==> src/rtl/alu_operand_recover_pkg.sv <==
// Shared op-code and configuration-state definitions for the operand-recovery block.
package alu_pkg;

    localparam logic [3:0] OP_ADD = 4'd0;

    typedef enum logic {
        UNCFG,
        LOCKED
    } cfg_state_t;

endpackage

==> src/rtl/alu_operand_recover_pipe_slice.sv <==
// One valid/ready register stage with a generic payload.
module alu_pipe_slice
    import alu_pkg::*;
#(
    parameter int PW = 32
) (
    input  logic          clk,
    input  logic          rst_n,
    input  logic          in_valid,
    output logic          in_ready,
    input  logic [PW-1:0] in_data,
    output logic          out_valid,
    input  logic          out_ready,
    output logic [PW-1:0] out_data
);

    // Stage can take a new word when empty or when its current word leaves this cycle.
    assign in_ready = !out_valid || out_ready;

    always_ff @(posedge clk or negedge rst_n) begin
        if (!rst_n) begin
            out_valid <= 1'b0;
            out_data  <= '0;
        end else if (in_ready) begin
            out_valid <= in_valid;
            if (in_valid) begin
                out_data <= in_data;
            end
        end
    end

endmodule

==> src/rtl/alu_operand_recover.sv <==
// Recovers ALU operand b from operand a and the ALU result, once the op code is locked.
module alu_operand_recover
    import alu_pkg::*;
#(
    parameter int W  = 16,
    parameter int CW = 16
) (
    input  logic          clk,
    input  logic          rst_n,
    input  logic          cfg_valid,
    input  logic [3:0]    cfg_op,
    output logic          cfg_ready,
    input  logic          in_valid,
    output logic          in_ready,
    input  logic [W-1:0]  in_a,
    input  logic [W-1:0]  in_res,
    output logic          out_valid,
    input  logic          out_ready,
    output logic [W-1:0]  out_b,
    output logic          locked,
    output logic          mode_add,
    output logic          err_relock,
    output logic [CW-1:0] txn_count
);

    cfg_state_t state;

    logic           s1_in_valid;
    logic           s1_in_ready;
    logic           s1_valid;
    logic [W-1:0]   s1_a;
    logic [W-1:0]   s1_res;
    logic           s2_in_ready;
    logic [W-1:0]   b_calc;
    logic [W-1:0]   s2_a;
    logic [W-1:0]   s2_res;
    logic [W-1:0]   chk_sum;

    // One-shot configuration: the first offered op code wins, later offers only flag an error.
    always_ff @(posedge clk or negedge rst_n) begin
        if (!rst_n) begin
            state      <= UNCFG;
            locked     <= 1'b0;
            mode_add   <= 1'b0;
            err_relock <= 1'b0;
        end else begin
            case (state)
                UNCFG: begin
                    if (cfg_valid) begin
                        state    <= LOCKED;
                        locked   <= 1'b1;
                        mode_add <= (cfg_op == OP_ADD);
                    end
                end
                LOCKED: begin
                    if (cfg_valid) begin
                        err_relock <= 1'b1;
                    end
                end
                default: begin
                    state <= UNCFG;
                end
            endcase
        end
    end

    assign cfg_ready   = (state == UNCFG);
    assign s1_in_valid = in_valid && locked;
    assign in_ready    = locked && s1_in_ready;

    alu_pipe_slice #(
        .PW(2 * W)
    ) u_s1 (
        .clk       (clk),
        .rst_n     (rst_n),
        .in_valid  (s1_in_valid),
        .in_ready  (s1_in_ready),
        .in_data   ({in_a, in_res}),
        .out_valid (s1_valid),
        .out_ready (s2_in_ready),
        .out_data  ({s1_a, s1_res})
    );

    // Undo the ALU: add gave res = a + b, sub gave res = a - b.
    always_comb begin
        b_calc = '0;
        if (mode_add) begin
            b_calc = s1_res - s1_a;
        end else begin
            b_calc = s1_a - s1_res;
        end
    end

    alu_pipe_slice #(
        .PW(3 * W)
    ) u_s2 (
        .clk       (clk),
        .rst_n     (rst_n),
        .in_valid  (s1_valid),
        .in_ready  (s2_in_ready),
        .in_data   ({b_calc, s1_a, s1_res}),
        .out_valid (out_valid),
        .out_ready (out_ready),
        .out_data  ({out_b, s2_a, s2_res})
    );

    always_ff @(posedge clk or negedge rst_n) begin
        if (!rst_n) begin
            txn_count <= '0;
        end else if (out_valid && out_ready && (txn_count != {CW{1'b1}})) begin
            txn_count <= txn_count + 1'b1;
        end
    end

    // In add mode the recovered b must re-add to the carried result.
    always_comb begin
        chk_sum = out_b + s2_a;
        if (locked && mode_add && out_valid) begin
            assert (chk_sum == s2_res);
        end
    end

endmodule

==> config.mk <==
export PLATFORM = ihp-sg13g2
export DESIGN_NAME = alu_operand_recover
export DESIGN_NICKNAME = d
export VERILOG_FILES = /design/src/rtl/alu_operand_recover_pkg.sv /design/src/rtl/alu_operand_recover_pipe_slice.sv /design/src/rtl/alu_operand_recover.sv
export SDC_FILE = /design/constraint.sdc
export NUM_CORES = 1
export LEC_CHECK = 0
export BUFFER_PORTS_ARGS = -buffer_cell sg13g2_buf_2
export CAP_MARGIN = 30
export CORE_ASPECT_RATIO = 0.9
export CORE_MARGIN = 17
export CORE_UTILIZATION = 63
export CTS_BUF_LIST = sg13g2_buf_4 sg13g2_buf_8
export DETAILED_ROUTE_END_ITERATION = 10
export HOLD_SLACK_MARGIN = 0.1
export PLACE_DENSITY_LB_ADDON = 0.12
export RECOVER_POWER = 50
export SLEW_MARGIN = 20
export SYNTH_ARGS = -nofsm -noshare
export SYNTH_HDL_FRONTEND = slang
export SYNTH_SLANG_ARGS = --single-unit
==> constraint.sdc <==
create_clock -name clk -period 2.1 [get_ports clk]
set_clock_uncertainty 0.1 [all_clocks]
set_input_delay 0.21 -clock clk [delete_from_list [all_inputs] [get_ports clk]]
set_output_delay 0.21 -clock clk [all_outputs]
set_load 0.05 [all_outputs]
# --- Yosys cells after proc, flatten, opt, wreduce, memory -nomap -nowiden ---
# Index checks and enable logic that the tools add are counted.
totals:
  inputBits: 41
  word_cells: 30
  out_inout_bits: 38
  ff_bits: 102
op_classes:
  eq_ne: 1
  add_sub_neg: 3
  reduce_logical: 13
  bitwise_logic: 1
  mux: 3
op_table:
  columns: ["op", "n"]
  rows:
  - ["$sub 16x16->16", 2]
  - ["$add 16x1->16 const B", 1]
  - ["$mux 16", 1]
  - ["$ne 16x16->1 const B", 1]
  - ["$reduce_and 2->1", 4]
  - ["$logic_and 1x1->1", 4]
  - ["$logic_not 4->1", 1]
  - ["$logic_not 1->1", 2]
  - ["$logic_or 1x1->1", 2]
  - ["$mux 1", 2]
  - ["$not 1->1", 1]

# --- Depth between registers and ports, before layout ---
# Gate-level depths: netlist of the first run.
logic_depth:
  depth_word: 4
  mapped_depth: 10
  depth_no_buf: 8

# --- Cells and area by module ---
# Synthesis of the first run repeated with hierarchy kept, for this count alone.
hier_totals:
  hier_cells: 482
  hier_area_um2: 9427.4
modules_own_cells:
  columns: ["mod", "area_per_inst_um2", "seq_area_each_um2", "cells_each", "instances"]
  rows:
  - ["alu_operand_recover", 3726.6, 979.8, 306, 1]
  - ["alu_pipe_slice (u_s2)", 3394.7, 2400.5, 105, 1]
  - ["alu_pipe_slice (u_s1)", 2306.1, 1616.6, 71, 1]

# --- Least setup slack after synthesis of the first run ---
# No wires, ideal clock.
synth_timing:
  path_type: "reg2reg"
  start: "register u_s2.out_valid"
  end: "register u_s1.out_data[20]"
  synth_period_minus_slack_ns: 1.546
  t_arrival_ns: 1.323
  n_path_buf: 2
  slack_ns: 0.554
  setup_time_ns: 0.123
  t_required_ns: 1.877
  path_stages_with_launch: 7
  path_cell_list: "dfrbpq_1 -> nand3b_1 -> and2_1 -> nand2_1 -> buf_1 -> buf_1 -> mux2_2"
synth_between:
  elab_chain_cells: 4
synth_lines:
  columns: ["element", "line", "text"]
  rows:
  - ["start: declaration", "alu_operand_recover_pipe_slice.sv:12", "output logic out_valid,"]
  - ["start signal: assignment", "alu_operand_recover_pipe_slice.sv:25", "out_valid <= in_valid;"]
  - ["$logic_not 1->1", "alu_operand_recover_pipe_slice.sv:18", "assign in_ready = !out_valid || out_ready;"]
  - ["$logic_or 1x1->1 (2 in series)", "alu_operand_recover_pipe_slice.sv:18", null]
  - ["$reduce_and 2->1 (no source line)", null, null]
  - ["end signal: assignment", "alu_operand_recover_pipe_slice.sv:27", "out_data <= in_data;"]
  - ["end: declaration", "alu_operand_recover_pipe_slice.sv:14", "output logic [PW-1:0] out_data"]
# Every way passes these cells.
# A chain may end at the register's enable or synchronous reset.

# --- Worst setup path in the final report of the first run ---
layout_timing:
  start: "register mode_add"
  end: "register u_s2.out_data[47]"
layout_between:
  elab_chain_cells: 1
layout_lines:
  columns: ["element", "line", "text"]
  rows:
  - ["start: declaration", "alu_operand_recover.sv:21", "output logic mode_add,"]
  - ["start signal: assignment", "alu_operand_recover.sv:52", "mode_add <= (cfg_op == OP_ADD);"]
  - ["$mux 16", "alu_operand_recover.sv:87", "if (mode_add) begin"]
  - ["end signal: assignment", "alu_operand_recover_pipe_slice.sv:27", null]
  - ["end: declaration", "alu_operand_recover_pipe_slice.sv:14", null]
# Every way passes these cells.

==> flow_summary.toml, run 1 <==
[run_status]
run_status = "finished, violations left"
violations = "max-fanout violations"

[critical_path]
crit_path_frequent_cell = "buf_1"
worstPathCellList = "buf_1 -> buf_1 -> buf_1 -> or3_1 -> a22oi_1 -> a22oi_1 -> a21oi_1 -> nor3_1 -> nand3b_1"
cp-start-kind = "register"
critPathKind = "reg2reg"
critical_path.max_stage_delay_ps = 210
cp_data_arrival_time_ps = 1780
critical-path-top-delay-family = "buffers and inverters"
endpoint_class_of_the_critical_path = "register"
worst-endpoint-required_ps = 2210
path_max_fanout = 8
cp.buffers_inverters = 3
crit_path_top_delay_cell = "dfrbpq_1"

[sta]
final.setup.tns_ps = 0
max_clock_freq_ghz = 0.601
final.hold.worst_slack_ps = 121
final_period_minus_worst_setup_slack_ps = 1660
timing_hold_violations_final = 0
report.final.setup_viol = 0
worst-slew-pin-transition_ps = 283
drv_fanout = 1
relative_slew_margins = 0.887
final_min_period_over_clock_period = 0.793
grt_setup_unrepaired = "false"
number_of_max_slew_violations_in_the_final_report = 0

[layout]
fin_nets = 631
antenna_cells = 0
drive_above_1_share = 0.127
num-fill-cells = 491
areaGrowthSynthToFinish_pct = 19.4
layout.core_utilization = 0.771

[die]
initial_core_util = 0.646
io_pins = 79
die_h_um = 138
core.rowCount = 27
die_w_um = 150
tapCellCount = 0
placeableCoreArea_um2 = 11800
total_die_area_um2 = 20800

[synth]
synth_nets = 498
synth_cell_types = 35
netlist_area_um2 = 7630
register_bit_total_from_synthesis = 70
synth_seq_area_share = 0.449
ys_warn_count = 1
average_cell_area_after_synthesis_um2 = 16.7
syn-instance-count = 457

[routing]
avgViaCountPerCell = 6.07
wl_metal2_um = 8030
initialDrtViolationCount = 200
final_routed_wire_length_divided_by_cell_count_um = 23.8
uppermost_layer_routed = "Metal4"
detail_route.drc_violations = 0
wl_metal3_um = 5630
wl_metal4_um = 592
ant_nets = 0
total_iterations_of_the_first_detailed_routing_run = 4
totalWireLength_um = 14300
routed-via-count = 3632

[clock_network]
cts-htree-levels = 4
cts-root-to-sink-buffers = 2
clk_latency_worst_skew_pair_ps = 330
root_buffer = "buf_4"
cts_tree = "done"
numCtsBuffers = 17
clkTransAtPathRegs_ps = 30
cts.sink_count = 70

[power_and_ir_drop]
power_per_cell_area_nw_per_um2 = 538
power_mw = 4.90
total_leakage_power_nw = 239
max-vdd-ir-drop_uv = 6820

[place]
dp_hpwl_um = 10600
finalWeightedCongestion = 0.490
place.port_buffers = 78

[hold_path]
min_path_type = "in2reg"

[global_route]
grt_pass1_wl_um = 23200
gr-usage-all-layers = 0.0973
grt_start_max_net_pins = 17
grt_pass1_vias = 3596
number_of_antenna_violations_at_the_first_check_in_global_routing = 0
grt_overflow = 0

[run]
timing.max_cap.violations = 0
cell families (layout without fill, tap and decap cells):
group,after synthesis,after routing,synth area share
muxes,38,38,0.0906
AOI/OAI and AO/OA,84,84,0.106
buffers and inverters,56,197,0.0770
xor gates and xnor gates,36,36,0.0685
DFF,70,70,0.449
and+or+nand+nor,173,173,0.208
Yosys cell counts:
master | count | area [um^2]
or4_1 | 2 | 29.0
dfrbpq_1 | 70 | 3430
nand2_1 | 43 | 312
nor2b_2 | 5 | 63.5
nand3_1 | 17 | 154
inv_1 | 23 | 125
buf_8 | 11 | 259
nor2b_1 | 19 | 172
nand4_1 | 10 | 109
mux2_1 | 37 | 671
o21ai_1 | 38 | 345
and2_1 | 4 | 36.3
nand3b_1 | 4 | 50.8
a221oi_1 | 2 | 29.0
nor3_2 | 3 | 49.0
inv_2 | 1 | 7.26
buf_1 | 9 | 65.3
xor2_1 | 12 | 174
nand2b_1 | 14 | 127
a21oi_2 | 1 | 14.5
a21o_1 | 4 | 50.8
and4_1 | 1 | 14.5
xnor2_1 | 24 | 348
nand2b_2 | 1 | 14.5
or2_1 | 7 | 63.5
mux2_2 | 1 | 20.0
a21oi_1 | 28 | 254
buf_2 | 8 | 72.6
a22oi_1 | 11 | 119
nor2_1 | 23 | 167
nor4_1 | 6 | 65.3
or3_1 | 2 | 25.4
nor3_1 | 10 | 90.7
nor4_2 | 2 | 43.5
buf_4 | 4 | 58.1
per-layer routing:
layer   track usage  vias up
Metal1            -     1892
Metal2        0.262     1632
Metal3        0.138      108
Metal4      0.00129        0
Metal5            0        -
worst min-delay path, stage by stage:
cell	delay (ps)
buf_2	60
nand2_1	100
mux2_1	150
stage by stage:
stage               instances  setup slack (ps)  instance area, um^2
finish                    598               435                 9110
global route              598               324                 9110
CTS                       598               459                 9180
detailed placement        533               475                 8110
global placement          533               532                 8110
floorplan                 457               554                 7630
registers in the layout, indices dropped and copies added (netlist names):
signal	count
mode_add	1
u_s2.out_data	16
u_s1.out_valid	1
locked	1
err_relock	1
txn_count	16
u_s2.out_valid	1
u_s1.out_data	32
state	1
timing repair:
action	4_1_cts	5_1_grt
hold buffers	38	0
setup buffers	0	0
gates resized for setup	0	0
hold endpoints to repair	45	0
worst paths after layout:
path | endpoint | start | slack, ps | depth (start not counted)
min in group asynchronous | txn_count[7] | rst_n | 480 | 2
setup reg to reg | u_s2.out_data[47] | mode_add | 440 | 9
max in group asynchronous | txn_count[11] | rst_n | 760 | 5
hold reg to reg | u_s2.out_data[41] | u_s2.out_data[41] | 180 | 2
hold / removal | u_s1.out_data[15] | in_valid | 120 | 3
setup / recovery | u_s2.out_data[47] | mode_add | 440 | 9
final cells by class:
class                      count  area (um^2)  share of cell area
multi-input combinational    331         3610               0.397
sequential                    70         3430               0.376
timing repair buffer         146         1490               0.163
clock buffer                  17          392              0.0430
inverter                      24          132              0.0145
clock inverter                10         54.4             0.00598
where the power goes:
part / switching [mW] / internal [mW] / total [mW]
logic: 0.908 / 0.594 / 1.50
registers: 0.209 / 2.23 / 2.44
clock network: 0.375 / 0.588 / 0.963
total: 1.49 / 3.41 / 4.90
cells in the final DEF (no fill, tap or decap), drive strengths merged, types with 11 or more instances in the layout:
| master | n |
|---|---|
| dfrbpq | 70 |
| inv | 34 |
| nor2b | 24 |
| dlygate4sd3 | 38 |
| nand2b | 15 |
| nor2 | 23 |
| xnor2 | 24 |
| buf | 125 |
| mux2 | 38 |
| nand2 | 43 |
| a22oi | 11 |
| a21oi | 29 |
| xor2 | 12 |
| nor3 | 13 |
| nand3 | 17 |
| o21ai | 38 |
No activity file was read; power rests on OpenSTA's default activity.
==> run 2, diff against run 1 <==
ABC_AREA = 1   (was not set)
CORE_UTILIZATION = 51   (was 63)
clock period = 1.41 ns   (was 2.1 ns; I/O delays follow)
==> run 2 against run 1 <==
  * The run ends with max-fanout violations, negative setup slack unresolved
  * Core utilization fell by 1.1 points
  * Combinational power rose by 38%
  * Register-to-register slack got worse by 790 ps
  * Design area rose by 6.9%
  * Setup slack got worse by 790 ps
  * Total power rose by 39%
  * First-iteration DRC count fell by 19%
  * Synthesized cell count rose by 3.3%
  * Non-clock buffer count rose by 108
  * Via count rose by 3.3%
  * Sequential cell count did not move
  * Critical endpoint is now txn_count[0]
  * Largest cell class is now sequential cells
  * Largest power group unchanged
==> flow_summary.toml, run 2 <==
[sta]
number_of_max_slew_violations_in_the_final_report = 0
final.setup.tns_ps = -5180
max_clock_freq_ghz = 0.568
final_period_minus_worst_setup_slack_ps = 1760
drv_fanout = 1
grt_setup_unrepaired = "true"
relative_slew_margins = 0.898
report.final.setup_viol = 21
timing_hold_violations_final = 0
fin_ws_ps = -352
final_min_period_over_clock_period = 1.25
worst-slew-pin-transition_ps = 255

[synth]
synth_cell_types = 26
synth_nets = 513
post-synth-top-count-cell = "nor2_1"
ys_warn_count = 1
average_cell_area_after_synthesis_um2 = 14.3
synth_top_area_share = 0.508
synthFlopType = "dfrbpq_1"
register_bit_total_from_synthesis = 70
netlist.top_cell.by_area = "dfrbpq_1"
synthTopCellsByArea = "dfrbpq_1, nor2_1, a21oi_1"
syn-instance-count = 472
synth_seq_area_share = 0.508
commonest_cells_post_synth = "nor2_1, dfrbpq_1, inv_1, nand2_1, a21oi_1"
netlist_area_um2 = 6750

[layout]
registers.top_by_ff_count = "u_s1.out_data"
areaGrowthSynthToFinish_pct = 44.2
antenna_cells = 0
finish.instance_area_um2 = 9740
drive_above_1_share = 0.247
largest_register_ffs = 32
num-fill-cells = 591
fin_nets = 774
final_common_cell = "buf_1"
layout.cells.most_common_list = "buf_1, nor2_1, buf_2"
instances_no_fill = 741
largest_registers = "u_s1.out_data (32), txn_count (16), u_s2.out_data (16)"

[global_route]
use_metal2 = 0.247
groute.layer.metal4.usage = 0.00294
gr-usage-all-layers = 0.0916
grt_max_usage_layer = "Metal2"
grt_overflow = 0
grt_start_max_net_pins = 17
use_metal3 = 0.132
number_of_antenna_violations_at_the_first_check_in_global_routing = 0
grt_pass1_wl_um = 23400
grt_pass1_vias = 3864

[run]
timing.max_cap.violations = 0

[critical_path]
critical_path.reg2reg.endpoint = "txn_count[0]"
reg2reg_setup_slack_ps = -350
path_max_fanout = 8
critical-path-top-delay-family = "simple AND/OR/NAND/NOR gates"
cp.buffers_inverters = 3
critical_path.max_stage_delay_ps = 190
cp-start-kind = "register"
endpoint_class_of_the_critical_path = "register"
crit_path_frequent_cell = "nand2_2"
worst-r2r-cell-count = 18
cp_num_cells = 18
timing.rr.start = "txn_count[2]"
crit_path_top_delay_cell = "dfrbpq_2"
critPathKind = "reg2reg"
cp_data_arrival_time_ps = 1860
worst-endpoint-required_ps = 1510
worstPathCellList = "nand3_1 -> nor2b_2 -> buf_2 -> nand2_2 -> nor2_2 -> nand2_2 -> nor2_2 -> nand2_2 -> nor2b_2 -> nand2_2 -> nor2b_2 -> nand2_2 -> nor2b_2 -> nand3_1 -> nand2_2 -> buf_8 -> buf_1 -> xnor2_1"

[power_and_ir_drop]
power_per_cell_area_nw_per_um2 = 701
max-vdd-ir-drop_uv = 16000
switching_share = 0.290
p_int_mw = 4.84
p_seq_frac = 0.488
switching_power_mw = 1.98
power.share.clock = 0.208
portion_of_total_power_attributed_to_combinational_logic = 0.304
total_leakage_power_nw = 263

[hold_path]
whs_endpoint = "err_relock"
worstHoldPathCells = 1
hp-start = "err_relock"
min_path_type = "reg2reg"

[run_status]
run_status = "finished, violations left"
violations = "max-fanout violations, negative setup slack"

[clock_network]
clkTransAtPathRegs_ps = 30
cts-root-to-sink-buffers = 2
clk_latency_worst_skew_pair_ps = 320
cts.sink_count = 70
root_buffer = "buf_4"
cts_tree = "done"
numCtsBuffers = 17
cts-htree-levels = 4

[die]
io_pins = 79
tapCellCount = 0
die_w_um = 155
placeableCoreArea_um2 = 12800
initial_core_util = 0.527
core.rowCount = 28
die_h_um = 143
total_die_area_um2 = 22200

[place]
place.port_buffers = 78
finalWeightedCongestion = 0.477
placed_cells_incl_taps = 628
detailed_place.area_um2 = 8160
dp_hpwl_um = 10200

[routing]
detail_route.drc_violations = 0
final_routed_wire_length_divided_by_cell_count_um = 19.6
wl_metal2_um = 8420
totalWireLength_um = 14500
ant_nets = 0
avgViaCountPerCell = 5.06
initialDrtViolationCount = 162
wl_metal3_um = 5620
routed-via-count = 3753
total_iterations_of_the_first_detailed_routing_run = 4
wl_metal4_um = 487
==> run 2: changes by cell type after synthesis, moves of 6 or more <==
cell / change
xnor2_1: -7
nand2b_1: -13
buf_8: -10
o21ai_1: -23
nand2_1: +15
inv_1: +35
a22oi_1: -9
mux2_1: -35
a21oi_1: +24
nand4_1: -10
nor2b_1: -15
nand2_2: +6
buf_2: -8
nor2_1: +94
==> run 2: worst max path at each step <==
stage,startpoint,endpoint
finish,txn_count[2],txn_count[0]
global route,txn_count[2],txn_count[10]
CTS,txn_count[0],txn_count[6]
detailed placement,txn_count[2],txn_count[10]
global placement,txn_count[2],txn_count[10]
floorplan,txn_count[0],txn_count[6]
==> run 2: cell type report <==
cell class / count / area, um^2 / share of cell area
Inverter: 59 / 354 / 0.0363
Timing Repair Buffer: 254 / 2410 / 0.248
Clock inverter: 10 / 54.4 / 0.00559
Clock buffer: 17 / 392 / 0.0403
Sequential cell: 70 / 3450 / 0.354
Multi-Input combinational cell: 331 / 3080 / 0.316
==> run 2: cell families (layout without fill, tap and decap cells) <==
family / Yosys count / after routing / synth area share
AOI/OAI and AO/OA: 73 / 73 / 0.101
xor gates and xnor gates: 24 / 24 / 0.0516
buffers and inverters: 71 / 340 / 0.0648
DFF: 70 / 70 / 0.508
muxes: 2 / 2 / 0.00537
and+or+nand+nor: 232 / 232 / 0.270
==> run 2: metal layers <==
metal,share of wire,vias to the layer above
Metal5,0,-
Metal4,0.034,0
Metal3,0.39,79
Metal2,0.58,1595
Metal1,-,2079
==> run 2: power by group through the flow <==
stage	clock network, mW	logic, mW	registers (mW)
floorplan	0	0.739	3.80
global placement	0	1.79	3.34
detailed placement	0	1.84	3.34
CTS	1.44	2.07	3.33
global route	1.53	2.27	3.36
finish	1.42	2.07	3.33
==> run 2: metrics by stage <==
step                utilization  hold slack [ps]  power (mW)  worst slack [ps]
floorplan                     -              138        4.54              -269
global placement          0.637              174        5.13              -146
detailed placement        0.637              176        5.18              -215
CTS                       0.762              125        6.84              -214
global route              0.760              202        7.16              -470
finish                    0.760              181        6.82              -352
==> run 2: timing repair <==
item	in CTS	in global routing
setup buffers	56	10
endpoints found under the hold margin	49	3
resized for setup	39	15
setup endpoints to repair	22	41
hold buffers	38	1
pin swaps	10	13
==> run 2: worst reg2reg max path: stages (launching register included) <==
cell      delay (ps)
dfrbpq_2         190
nand3_1          120
nor2b_2           80
buf_2             90
nand2_2           50
nor2_2            70
nand2_2           60
nor2_2            70
nand2_2           60
nor2b_2           70
nand2_2           60
nor2b_2           70
nand2_2           70
nor2b_2           60
nand3_1          100
nand2_2           60
buf_8            100
buf_1             80
xnor2_1           80
==> run 3, diff against run 2 <==
RECOVER_POWER = 100   (was 50)
==> run 3 against run 2 <==
  * Critical path depth did not move
  * The run still ends with max-fanout violations, negative setup slack unresolved
  * Clock power is essentially flat
  * Critical endpoint unchanged
  * Sequential cell count unchanged
  * Setup slack improved by 9.5 ps
  * Hold slack is essentially flat
==> flow_summary.toml, run 3 (same netlist as run 2, synthesis figures left out) <==
[run_status]
run_status = "finished, violations left"
violations = "max-fanout violations, negative setup slack"

[place]
place.port_buffers = 78
dp_hpwl_um = 10200
finalWeightedCongestion = 0.477

[run]
timing.max_cap.violations = 0

[clock_network]
clk_latency_worst_skew_pair_ps = 320
root_buffer = "buf_4"
cts.sink_count = 70
numCtsBuffers = 17
cts-htree-levels = 4
cts-root-to-sink-buffers = 2
clkTransAtPathRegs_ps = 30
cts_tree = "done"

[critical_path]
path_max_fanout = 8
endpoint_class_of_the_critical_path = "register"
worst-endpoint-required_ps = 1510
cp_data_arrival_time_ps = 1850
critPathKind = "reg2reg"
cp-start-kind = "register"

[sta]
grt_setup_unrepaired = "true"
timing_hold_violations_final = 0
report.final.setup_viol = 21
final_period_minus_worst_setup_slack_ps = 1750
number_of_max_slew_violations_in_the_final_report = 0
drv_fanout = 1
final.setup.tns_ps = -5030
final_min_period_over_clock_period = 1.24
relative_slew_margins = 0.898
fin_ws_ps = -343
final.hold.worst_slack_ps = 182
max_clock_freq_ghz = 0.571
worst-slew-pin-transition_ps = 257

[die]
die_h_um = 143
initial_core_util = 0.527
total_die_area_um2 = 22200
core.rowCount = 28
tapCellCount = 0
io_pins = 79
placeableCoreArea_um2 = 12800
die_w_um = 155

[routing]
avgViaCountPerCell = 5.07
initialDrtViolationCount = 158
total_iterations_of_the_first_detailed_routing_run = 4
routed-via-count = 3759
totalWireLength_um = 14500
ant_nets = 0
final_routed_wire_length_divided_by_cell_count_um = 19.6
detail_route.drc_violations = 0

[layout]
largest_registers = "u_s1.out_data (32), txn_count (16), u_s2.out_data (16)"
fin_nets = 774
num-fill-cells = 599
multi_input_area_um2 = 3080
seqCellArea_um2 = 3450
largest_register_ffs = 32
antenna_cells = 0
registers.top_by_ff_count = "u_s1.out_data"
layout.cells.most_common_list = "buf_1, nor2_1, buf_2"
drive_above_1_share = 0.224
final_common_cell = "buf_1"
areaGrowthSynthToFinish_pct = 43.7

[hold_path]
min_path_type = "reg2reg"

[power_and_ir_drop]
max-vdd-ir-drop_uv = 11600
power_per_cell_area_nw_per_um2 = 699
total_leakage_power_nw = 263

[global_route]
gr-usage-all-layers = 0.0916
grt_overflow = 0
grt_pass1_vias = 3864
grt_start_max_net_pins = 17
number_of_antenna_violations_at_the_first_check_in_global_routing = 0
grt_pass1_wl_um = 23400
run 3: cell types whose count changed in the layout (fill, tap and decap cells not counted):
cell	previous run	this run
buf_1	127	144
buf_2	83	66
run 3: area by class of cell:
class | instances | share of cell area
Clock buffer | 17 | 0.0404
Clock inverter | 10 | 0.00561
Inverter | 59 | 0.0365
Multi-Input combinational cell | 331 | 0.317
Sequential cell | 70 | 0.355
Timing Repair Buffer | 254 | 0.245
run 3: path summary, 6_finish.rpt:
| kind | start | cells past startpoint | slack, ps | endpoint |
|---|---|---|---|---|
| setup / recovery | txn_count[2] | 18 | -340 | txn_count[0] |
| hold / removal | err_relock | 1 | 180 | err_relock |
| setup reg to reg | txn_count[2] | 18 | -340 | txn_count[0] |
| hold reg to reg | err_relock | 1 | 180 | err_relock |
| max in group asynchronous | rst_n | 4 | 300 | txn_count[10] |
| min in group asynchronous | rst_n | 2 | 390 | u_s1.out_data[13] |
run 3: repair_timing:
| action | 4_1_cts | 5_1_grt |
|---|---|---|
| setup buffers | 56 | 10 |
| gates resized for setup | 39 | 15 |
| hold buffers | 38 | 1 |
| endpoints found under the setup margin | 22 | 41 |
| pin swaps | 10 | 13 |
| endpoints found under the hold margin | 49 | 3 |
run 3: stage by stage:
stage	cells	cell area, um^2	setup slack [ps]	power [mW]	util
floorplan	472	6870	-269	4.54	-
global placement	628	8160	-146	5.13	0.637
detailed placement	628	8160	-215	5.18	0.637
CTS	747	9760	-214	6.84	0.762
global route	741	9710	-470	7.13	0.758
finish	741	9710	-343	6.78	0.758
run 3: worst max-delay path, stage by stage, from the launching register on:
cell      delay [ps]
dfrbpq_2         190
nand3_1          110
nor2b_2           80
buf_2             90
nand2_2           50
nor2_2            70
nand2_2           60
nor2_2            70
nand2_2           60
nor2b_2           70
nand2_2           60
nor2b_2           70
nand2_2           60
nor2b_2           60
nand3_1           90
nand2_2           60
buf_8            100
buf_1             80
xnor2_1           80
run 3: per-layer routing:
layer	wire length, um	GRT usage
Metal2	8400	0.247
Metal3	5590	0.132
Metal4	520	0.00294
Metal5	0	0
run 3: power breakdown:
group | total (mW) | internal [mW] | switching (mW)
Clock | 1.41 | 0.874 | 0.539
Combinational | 2.04 | 0.761 | 1.28
Sequential | 3.33 | 3.18 | 0.150
